**src/rtl/down_counter_ctrl.sv**
```systemverilog
`default_nettype none
// ============================================================================
// Module   : down_counter_ctrl
// Brief    : Loadable down counter with start/pause/abort control and a
//            one-cycle done pulse on expiry. Define
//            DOWN_COUNTER_CTRL_AUTO_RELOAD_EN for periodic auto-reload.
// Revision : 1.0 - initial release
// ============================================================================
module down_counter_ctrl #(
    parameter int WIDTH = 4
) (
    input  logic             clk,
    input  logic             reset,
    input  logic             start,
    input  logic             pause,
    input  logic             abort,
    input  logic [WIDTH-1:0] load_val,
    output logic [WIDTH-1:0] counter,
    output logic [1:0]       state,
    output logic             busy,
    output logic             done
);

    typedef enum logic [1:0] {
        ST_IDLE  = 2'd0,
        ST_RUN   = 2'd1,
        ST_PAUSE = 2'd2,
        ST_DONE  = 2'd3
    } state_t;

    localparam logic [WIDTH-1:0] C_ZERO = '0;
    localparam logic [WIDTH-1:0] C_ONE  = WIDTH'(1);

    state_t           r_state;
    state_t           w_next_state;
    logic [WIDTH-1:0] r_counter;
    logic [WIDTH-1:0] w_next_counter;
    logic             r_done;
    logic             w_next_done;

    always_ff @(posedge clk or posedge reset) begin
        if (reset) begin
            r_state   <= ST_IDLE;
            r_counter <= C_ZERO;
            r_done    <= 1'b0;
        end else begin
            r_state   <= w_next_state;
            r_counter <= w_next_counter;
            r_done    <= w_next_done;
        end
    end

    always_comb begin
        w_next_state   = r_state;
        w_next_counter = r_counter;
        w_next_done    = 1'b0;
        case (r_state)
            ST_IDLE, ST_DONE: begin
                // DONE lasts one cycle; a start seen there is treated as from IDLE
                w_next_state = ST_IDLE;
                if (!abort && !pause && start) begin
                    if (load_val != C_ZERO) begin
                        w_next_counter = load_val;
                        w_next_state   = ST_RUN;
                    end else begin
                        w_next_counter = C_ZERO;
                        w_next_done    = 1'b1;
                        w_next_state   = ST_DONE;
                    end
                end
            end
            ST_RUN: begin
                if (abort) begin
                    w_next_counter = C_ZERO;
                    w_next_state   = ST_IDLE;
                end else if (pause) begin
                    w_next_state = ST_PAUSE;
                end else if (r_counter > C_ONE) begin
                    w_next_counter = r_counter - C_ONE;
`ifdef DOWN_COUNTER_CTRL_AUTO_RELOAD_EN
                end else if (r_counter == C_ONE) begin
                    // expiry: stay in RUN showing zero for one cycle
                    w_next_counter = C_ZERO;
                    w_next_done    = 1'b1;
                end else if (load_val != C_ZERO) begin
                    w_next_counter = load_val;
                end else begin
                    w_next_state = ST_DONE;
                end
`else
                end else begin
                    w_next_counter = C_ZERO;
                    w_next_done    = 1'b1;
                    w_next_state   = ST_DONE;
                end
`endif
            end
            ST_PAUSE: begin
                if (abort) begin
                    w_next_counter = C_ZERO;
                    w_next_state   = ST_IDLE;
                end else if (!pause) begin
                    w_next_state = ST_RUN;
                end
            end
            default: begin
                w_next_state   = ST_IDLE;
                w_next_counter = C_ZERO;
            end
        endcase
    end

    assign counter = r_counter;
    assign state   = r_state;
    assign done    = r_done;
    assign busy    = (r_state == ST_RUN) || (r_state == ST_PAUSE);

endmodule
`default_nettype wire

```
**config.mk**
```make
export PLATFORM = ihp-sg13g2
export DESIGN_NAME = down_counter_ctrl
export DESIGN_NICKNAME = d
export VERILOG_FILES = /design/src/rtl/down_counter_ctrl.sv
export SDC_FILE = /design/constraint.sdc
export NUM_CORES = 1
export LEC_CHECK = 0
export ABC_AREA = 1
export BUFFER_PORTS_ARGS = -buffer_cell sg13g2_buf_2
export CORE_AREA = 25 25 88 91
export DETAILED_ROUTE_END_ITERATION = 7
export DIE_AREA = 0 0 113 116
export GPL_TIMING_DRIVEN = 0
export PLACE_DENSITY = 0.44
export SYNTH_ARGS = -nofsm -noshare
export SYNTH_HDL_FRONTEND = slang
export SYNTH_SLANG_ARGS = --single-unit
export TNS_END_PERCENT = 5
```
**constraint.sdc**
```tcl
create_clock -name clk -period 0.8 [get_ports clk]
set_input_delay 0 -clock clk [delete_from_list [all_inputs] [get_ports clk]]
set_output_delay 0 -clock clk [all_outputs]
set_load 0.02 [all_outputs]
```
==> impl_metrics.env, run 1 <==
export IMPL_run_status="finished with violations"
export IMPL_failed_checks="negative setup slack"
export IMPL_leakage_component_of_the_power_nw=177
export IMPL_syn_inst=75
export IMPL_number_of_global_route_vias_before_repair=499
export IMPL_mappedNetlistArea_um2=902
export IMPL_grt_antenna_before_repair=0
export IMPL_final_setup_viols=3
export IMPL_insertedDiodeCount=0
export IMPL_layout_commonest_cell="nand2_1"
export IMPL_cp_common_cell="nand2_1"
export IMPL_die_area_um2=13100
export IMPL_floorplan_tapcells=0
export IMPL_floorplan_die_height_um=116
export IMPL_routed_via_density=4.83
export IMPL_drv_slew=0
export IMPL_fp_row_count=17
export IMPL_achievable_frequency_mhz=1240
export IMPL_final_hold_violating_endpoints=0
export IMPL_tritoncts_num_buffers=3
export IMPL_chipWidth_um=113
export IMPL_clock_tree_from_tritoncts="done"
export IMPL_postRouteAntennaNets=0
export IMPL_crit_path_cell_trace="inv_2, nor3_2, nand2_1, buf_1, nand2_2, nor2b_2, nand2_1, nand2_1"
export IMPL_r2r_cells=8
export IMPL_endpoint_kind="flip-flop"
export IMPL_max_fanout_violation_count=0
export IMPL_timing_clock_skew_ps=3.98
export IMPL_hold_path_depth=2
export IMPL_critPathArrivalTime_ps=840
export IMPL_route_final_wire_length_um=1960
export IMPL_max_vdd_ir_drop_mv=1.49
export IMPL_initial_utilization=0.225
export IMPL_postPlaceCellArea_um2=1050
export IMPL_global_route_wire_length_before_repair_um=3200
export IMPL_grt_overflow_total=0
export IMPL_tightestPinTransition_ps=181
export IMPL_post_route_cells_drive_above_1_share=0.350
export IMPL_globalRouteTotalUtil=0.0225
export IMPL_hold_buffers=0
export IMPL_htree_num_levels=1
export IMPL_cts_reportedPaths_clkPinSlew_ps=40
export IMPL_path_max_fanout=6
export IMPL_drv_cap=0
export IMPL_drtIter0Drc=39
export IMPL_yosysWarnings=1
export IMPL_startpoint_type="flip-flop"
export IMPL_clock_root_buffer="buf_2"
export IMPL_route_detailed_drc=0
export IMPL_synth_seq_area_share=0.380
export IMPL_critPathMaxStageDelay_ps=230
export IMPL_synth_cell_types=16
export IMPL_areaGrowthSynthToFinish_pct=30.4
export IMPL_timing_setup_critical_path_class="flip-flop to flip-flop"
export IMPL_fin_crit_sh=1.01
export IMPL_nets=113
export IMPL_layout_cells_most_common_list="31 x nand2_1, 21 x buf_2, 8 x nor2_1"
export IMPL_post_route_min_period_ps=808
export IMPL_pwr_density_cell_nw_per_um2=1150
export IMPL_cts_root_to_sink_buffers=2
export IMPL_report_power_total_mw=1.35
export IMPL_gp_routability_congestion=0.470
export IMPL_total_negative_slack_for_setup_checks_ps=-12.9
export IMPL_cpMaxStageDelayCell="dfrbpq_2"
export IMPL_grt_setup_unrepaired="true"
export IMPL_grt_start_max_net_pins=8
export IMPL_setup_slack_ps=-7.58
export IMPL_syn_avg_cell_area_um2=12.0
export IMPL_floorplan_core_area_um2=4010
export IMPL_detailedRoute_firstPassIterationCount=4
export IMPL_detailedPlacementHpwl_um=1600
export IMPL_port_buffers=16
export IMPL_clock_sinks=7
export IMPL_cp_data_required_time_ps=830
export IMPL_timing_hold_worst_class="primary input to flip-flop"
export IMPL_synth_ff_latch_count=7
export IMPL_wl_per_cell_um=19.0
export IMPL_num_vias=498
export IMPL_ios=17
export IMPL_worstSkewPairLatency_ps=150
export IMPL_final_cell_area_um2=1180
export IMPL_max_slew_margin=0.928
export IMPL_synthesis_nets=84
area by class of cell:
type	count	area, um^2
clock buffer	3	27.2
clock inverter	1	5.44
fill	306	2830
inverter	7	43.5
multi-input combinational	61	539
sequential	7	347
timing repair buffer	24	214
repair_timing:
action | 4_1_cts | 5_1_grt
resized for setup | 8 | 0
hold endpoints to repair | 0 | 0
gates cloned | 0 | 0
setup endpoints to repair | 4 | 7
setup buffers | 8 | 0
pin swaps | 7 | 2
Yosys cell counts:
| cell type | n | area [um^2] |
|---|---|---|
| a22oi_1 | 1 | 10.8 |
| and2_1 | 1 | 9.07 |
| dfrbpq_1 | 7 | 343 |
| inv_1 | 7 | 38.1 |
| nand2_1 | 35 | 254 |
| nand2_2 | 1 | 10.9 |
| nand2b_1 | 1 | 9.07 |
| nand3_1 | 3 | 27.2 |
| nand3b_1 | 1 | 12.7 |
| nor2_1 | 9 | 65.3 |
| nor2b_2 | 1 | 12.7 |
| nor3_1 | 1 | 9.07 |
| nor3_2 | 2 | 32.7 |
| o21ai_1 | 1 | 9.07 |
| xnor2_1 | 3 | 43.5 |
| xor2_1 | 1 | 14.5 |
worst paths after layout:
path                                 start         end  slack (ps)
worst min-delay path                 pause    state[0]          40
worst max register to register    state[0]  counter[3]          -8
max in group asynchronous            reset    state[0]         580
min in group asynchronous            reset  counter[1]         200
worst min register to register  counter[2]  counter[2]         320
worst max-delay path              state[0]  counter[3]          -8
per-layer routing:
metal | GRT usage | wire length, um
Metal2 | 0.0675 | 1170
Metal3 | 0.0269 | 738
Metal4 | 0 | 48
Metal5 | 0 | 0
cell families after synthesis:
family / count (synthesis) / share of synthesized area
xor+xnor: 4 / 0.0644
buf+inv: 7 / 0.0423
compound gates: 2 / 0.0221
simple gates: 55 / 0.491
flops: 7 / 0.380
per-stage QoR:
step / instances / hold slack [ps] / setup slack [ps] / util
2_1_floorplan: 75 / 79.3 / -22.6 / -
3_3_place_gp: 91 / 201 / -71.5 / 0.262
3_5_place_dp: 91 / 200 / -74.0 / 0.262
4_1_cts: 103 / 44.0 / -19.2 / 0.293
5_1_grt: 103 / 48.0 / -109 / 0.293
6_report: 103 / 44.7 / -7.58 / 0.293
flip-flops by register name (all words and copies together) (netlist names):
| name | flops |
|---|---|
| counter | 4 |
| state | 2 |
| done | 1 |
worst max-delay path, delay by kind of cell (launching register included):
kind	cells	cell delay [ps]
AND/OR/NAND/NOR	6	340
flip-flops	1	230
buffers and inverters	2	130
where the power goes:
part           total [mW]  internal (mW)  switching [mW]
logic               0.494          0.219           0.275
registers           0.702          0.615          0.0873
clock network       0.152         0.0776          0.0739
Power figures use the tool's default switching activity.
==> inputs of run 2 (changes only) <==
--- a/config.mk
+++ b/config.mk
@@ -5,13 +5,11 @@
 export SDC_FILE = /design/constraint.sdc
 export NUM_CORES = 1
 export LEC_CHECK = 0
-export ABC_AREA = 1
 export BUFFER_PORTS_ARGS = -buffer_cell sg13g2_buf_2
 export CORE_AREA = 25 25 88 91
 export DETAILED_ROUTE_END_ITERATION = 7
 export DIE_AREA = 0 0 113 116
-export GPL_TIMING_DRIVEN = 0
-export PLACE_DENSITY = 0.44
+export PLACE_DENSITY = 0.4
 export SYNTH_ARGS = -nofsm -noshare
 export SYNTH_HDL_FRONTEND = slang
 export SYNTH_SLANG_ARGS = --single-unit
==> run 2 against run 1 <==
Effect of this change:
- the run still ends with negative setup slack unresolved
- register-to-register slack worse by 100 ps
- combinational power is 31% lower
- core utilization is 0.72 points lower
- critical path depth is 2 lower
- non-clock buffer count is 15 higher
- final area is 2.5% lower
- setup slack worse by 100 ps
- power is 19% lower
- highest routed layer unchanged
==> impl_metrics.env, run 2 <==
export IMPL_detailedPlacementHpwl_um=1790
export IMPL_max_fanout_violation_count=0
export IMPL_route_detailed_drc=0
export IMPL_min_delay_start="pause"
export IMPL_cp_data_required_time_ps=840
export IMPL_hold_path_depth=2
export IMPL_detailedRoute_firstPassIterationCount=4
export IMPL_pwr_density_cell_nw_per_um2=946
export IMPL_die_area_um2=13100
export IMPL_cell_internal_pwr_uw=796
export IMPL_critPathArrivalTime_ps=950
export IMPL_route_final_wire_length_um=2180
export IMPL_setup_slack_ps=-108
export IMPL_clock_tree_from_tritoncts="done"
export IMPL_post_route_cells_drive_above_1_share=0.263
export IMPL_drtIter0Drc=32
export IMPL_port_buffers=16
export IMPL_synth_cell_types=22
export IMPL_power_share_sequential=0.535
export IMPL_timing_setup_critical_path_class="flip-flop to flip-flop"
export IMPL_cpMaxStageDelayCell="dfrbpq_2"
export IMPL_post_synth_top_area_cell="dfrbpq_1"
export IMPL_fp_row_count=17
export IMPL_floorplan_die_height_um=116
export IMPL_cts_reportedPaths_clkPinSlew_ps=50
export IMPL_power_switching_share=0.266
export IMPL_globalRouteTotalUtil=0.0242
export IMPL_clock_sinks=7
export IMPL_critPathMaxStageDelay_ps=200
export IMPL_global_route_wire_length_before_repair_um=3380
export IMPL_nets=105
export IMPL_max_vdd_ir_drop_mv=2.65
export IMPL_routed_via_density=5.21
export IMPL_insertedDiodeCount=0
export IMPL_achievable_frequency_mhz=1100
export IMPL_ios=17
export IMPL_r2r_cells=6
export IMPL_number_of_global_route_vias_before_repair=527
export IMPL_leakage_component_of_the_power_nw=182
export IMPL_tritoncts_num_buffers=3
export IMPL_chipWidth_um=113
export IMPL_critical_path_reg2reg_startpoint="state[1]"
export IMPL_run_status="finished with violations"
export IMPL_yosys_most_used_dff="dfrbpq_1"
export IMPL_endpoint_kind="flip-flop"
export IMPL_worstSkewPairLatency_ps=160
export IMPL_largest_register_ffs=4
export IMPL_grt_setup_unrepaired="true"
export IMPL_layout_cells_most_common_list="21 x buf_2, 21 x buf_1, 6 x inv_1, 5 x o21ai_1, 5 x dfrbpq_1"
export IMPL_areaGrowthSynthToFinish_pct=45.6
export IMPL_syn_avg_cell_area_um2=15.1
export IMPL_floorplan_core_area_um2=4010
export IMPL_yosysWarnings=1
export IMPL_grt_start_max_net_pins=8
export IMPL_worstSetupStartpoint="state[1]"
export IMPL_postPlaceCellArea_um2=1070
export IMPL_clock_power_share=0.152
export IMPL_failed_checks="negative setup slack"
export IMPL_fin_crit_sh=1.14
export IMPL_end_point_of_the_most_critical_hold_path="state[0]"
export IMPL_synthDominantCellAreaShare=0.436
export IMPL_num_vias=495
export IMPL_postRouteAntennaNets=0
export IMPL_gp_routability_congestion=0.503
export IMPL_final_setup_viols=7
export IMPL_drv_cap=0
export IMPL_max_slew_margin=0.917
export IMPL_synth_top_cells_by_area="dfrbpq_1 44%, mux2_1 6.9%, o21ai_1 5.8%"
export IMPL_htree_num_levels=1
export IMPL_floorplan_tapcells=0
export IMPL_post_route_min_period_ps=908
export IMPL_drv_slew=0
export IMPL_initial_utilization=0.196
export IMPL_synth_ff_latch_count=7
export IMPL_crit_path_cell_trace="xnor2_1, inv_2, a22oi_1, o21ai_1, buf_2, mux2_1"
export IMPL_cts_root_to_sink_buffers=2
export IMPL_r2r_setup_slack_ps=-110
export IMPL_mappedNetlistArea_um2=787
export IMPL_timing_clock_skew_ps=4.74
export IMPL_final_cell_area_um2=1150
export IMPL_fraction_of_power_consumed_by_combinational_cells=0.313
export IMPL_tightestPinTransition_ps=208
export IMPL_hold_buffers=0
export IMPL_switching_power_uw=288
export IMPL_total_negative_slack_for_setup_checks_ps=-551
export IMPL_startpoint_type="flip-flop"
export IMPL_path_max_fanout=4
export IMPL_wl_per_cell_um=22.9
export IMPL_placement_setup_worst_slack_ps=-130
export IMPL_yosysMostFrequentCell="dfrbpq_1"
export IMPL_grt_overflow_total=0
export IMPL_synthesis_nets=61
export IMPL_clock_root_buffer="buf_2"
export IMPL_final_hold_violating_endpoints=0
export IMPL_ys_top_cells_by_count="7 x dfrbpq_1, 5 x inv_1, 5 x o21ai_1"
export IMPL_timing_hold_worst_class="primary input to flip-flop"
export IMPL_syn_inst=52
export IMPL_grt_antenna_before_repair=0
export IMPL_synth_seq_area_share=0.436
export IMPL_report_power_total_mw=1.08
export IMPL_timing_rr_end="counter[2]"
## run 2: cell types whose count changed after synthesis, sizes merged, moves of 3 or more
cell and delta:
mux2 +3, a21o +3, nand2 -33, o21ai +4
nor2 -5
## run 2: cells by family (layout without fill, tap and decap cells)
| logic type | count (synthesis) | in the layout | share of synthesized area |
|---|---|---|---|
| compound gates | 11 | 11 | 0.145 |
| flops | 7 | 7 | 0.436 |
| buf+inv | 6 | 49 | 0.0438 |
| simple gates | 24 | 24 | 0.288 |
| xor+xnor | 1 | 1 | 0.0184 |
| mux | 3 | 3 | 0.0691 |
## run 2: routing by layer
layer | global-route usage | wire length, um | vias up | part of all wire
Metal1 | - | - | 277 | -
Metal2 | 0.0566 | 1160 | 216 | 0.53
Metal3 | 0.0414 | 1010 | 2 | 0.46
Metal4 | 0 | 10 | 0 | 0.0046
Metal5 | 0 | 0 | - | 0
## run 2: stage by stage
stage | utilization | hold WS, ps | cells
after floorplan | - | 57.9 | 52
after global placement | 0.268 | 190 | 87
after detailed placement | 0.268 | 190 | 87
after CTS | 0.282 | 22.8 | 94
after global routing | 0.286 | 27.9 | 95
final | 0.286 | 18.8 | 95
## run 2: how the worst max path moves through the flow
stage	depth (start not counted)	slack (ps)	end
final	6	-110	counter[2]
after global routing	6	-170	counter[2]
after CTS	6	-110	counter[2]
after detailed placement	5	-130	counter[2]
after global placement	5	-130	counter[0]
after floorplan	5	-160	counter[2]
## run 2: final cells by class
class	instances	area (um^2)
Clock buffer	3	27.2
Clock inverter	1	5.44
Fill cell	285	2860
Inverter	6	34.5
Multi-Input combinational cell	39	417
Sequential cell	7	347
Timing Repair Buffer	39	316
## run 2: power by group through the flow
stage	registers [mW]	clock network (mW)	logic, mW
2_1_floorplan	0.626	0	0.129
3_3_place_gp	0.590	0	0.335
3_5_place_dp	0.589	0	0.332
4_1_cts	0.582	0.166	0.342
5_1_grt	0.588	0.186	0.377
6_report	0.580	0.165	0.340
## run 2: what timing repair did
action,CTS,global route
endpoints found under the setup margin,7,8
setup buffers,3,1
resized for setup,0,2
pin swaps,6,2
## run 2: worst max-delay path, delay by kind of cell (launching register included)
| family | cells | cell delay, ps |
|---|---|---|
| XOR/XNOR | 1 | 130 |
| buffers and inverters | 2 | 180 |
| multiplexers | 1 | 160 |
| flip-flops | 1 | 200 |
| AO/OA/AOI/OAI | 2 | 120 |
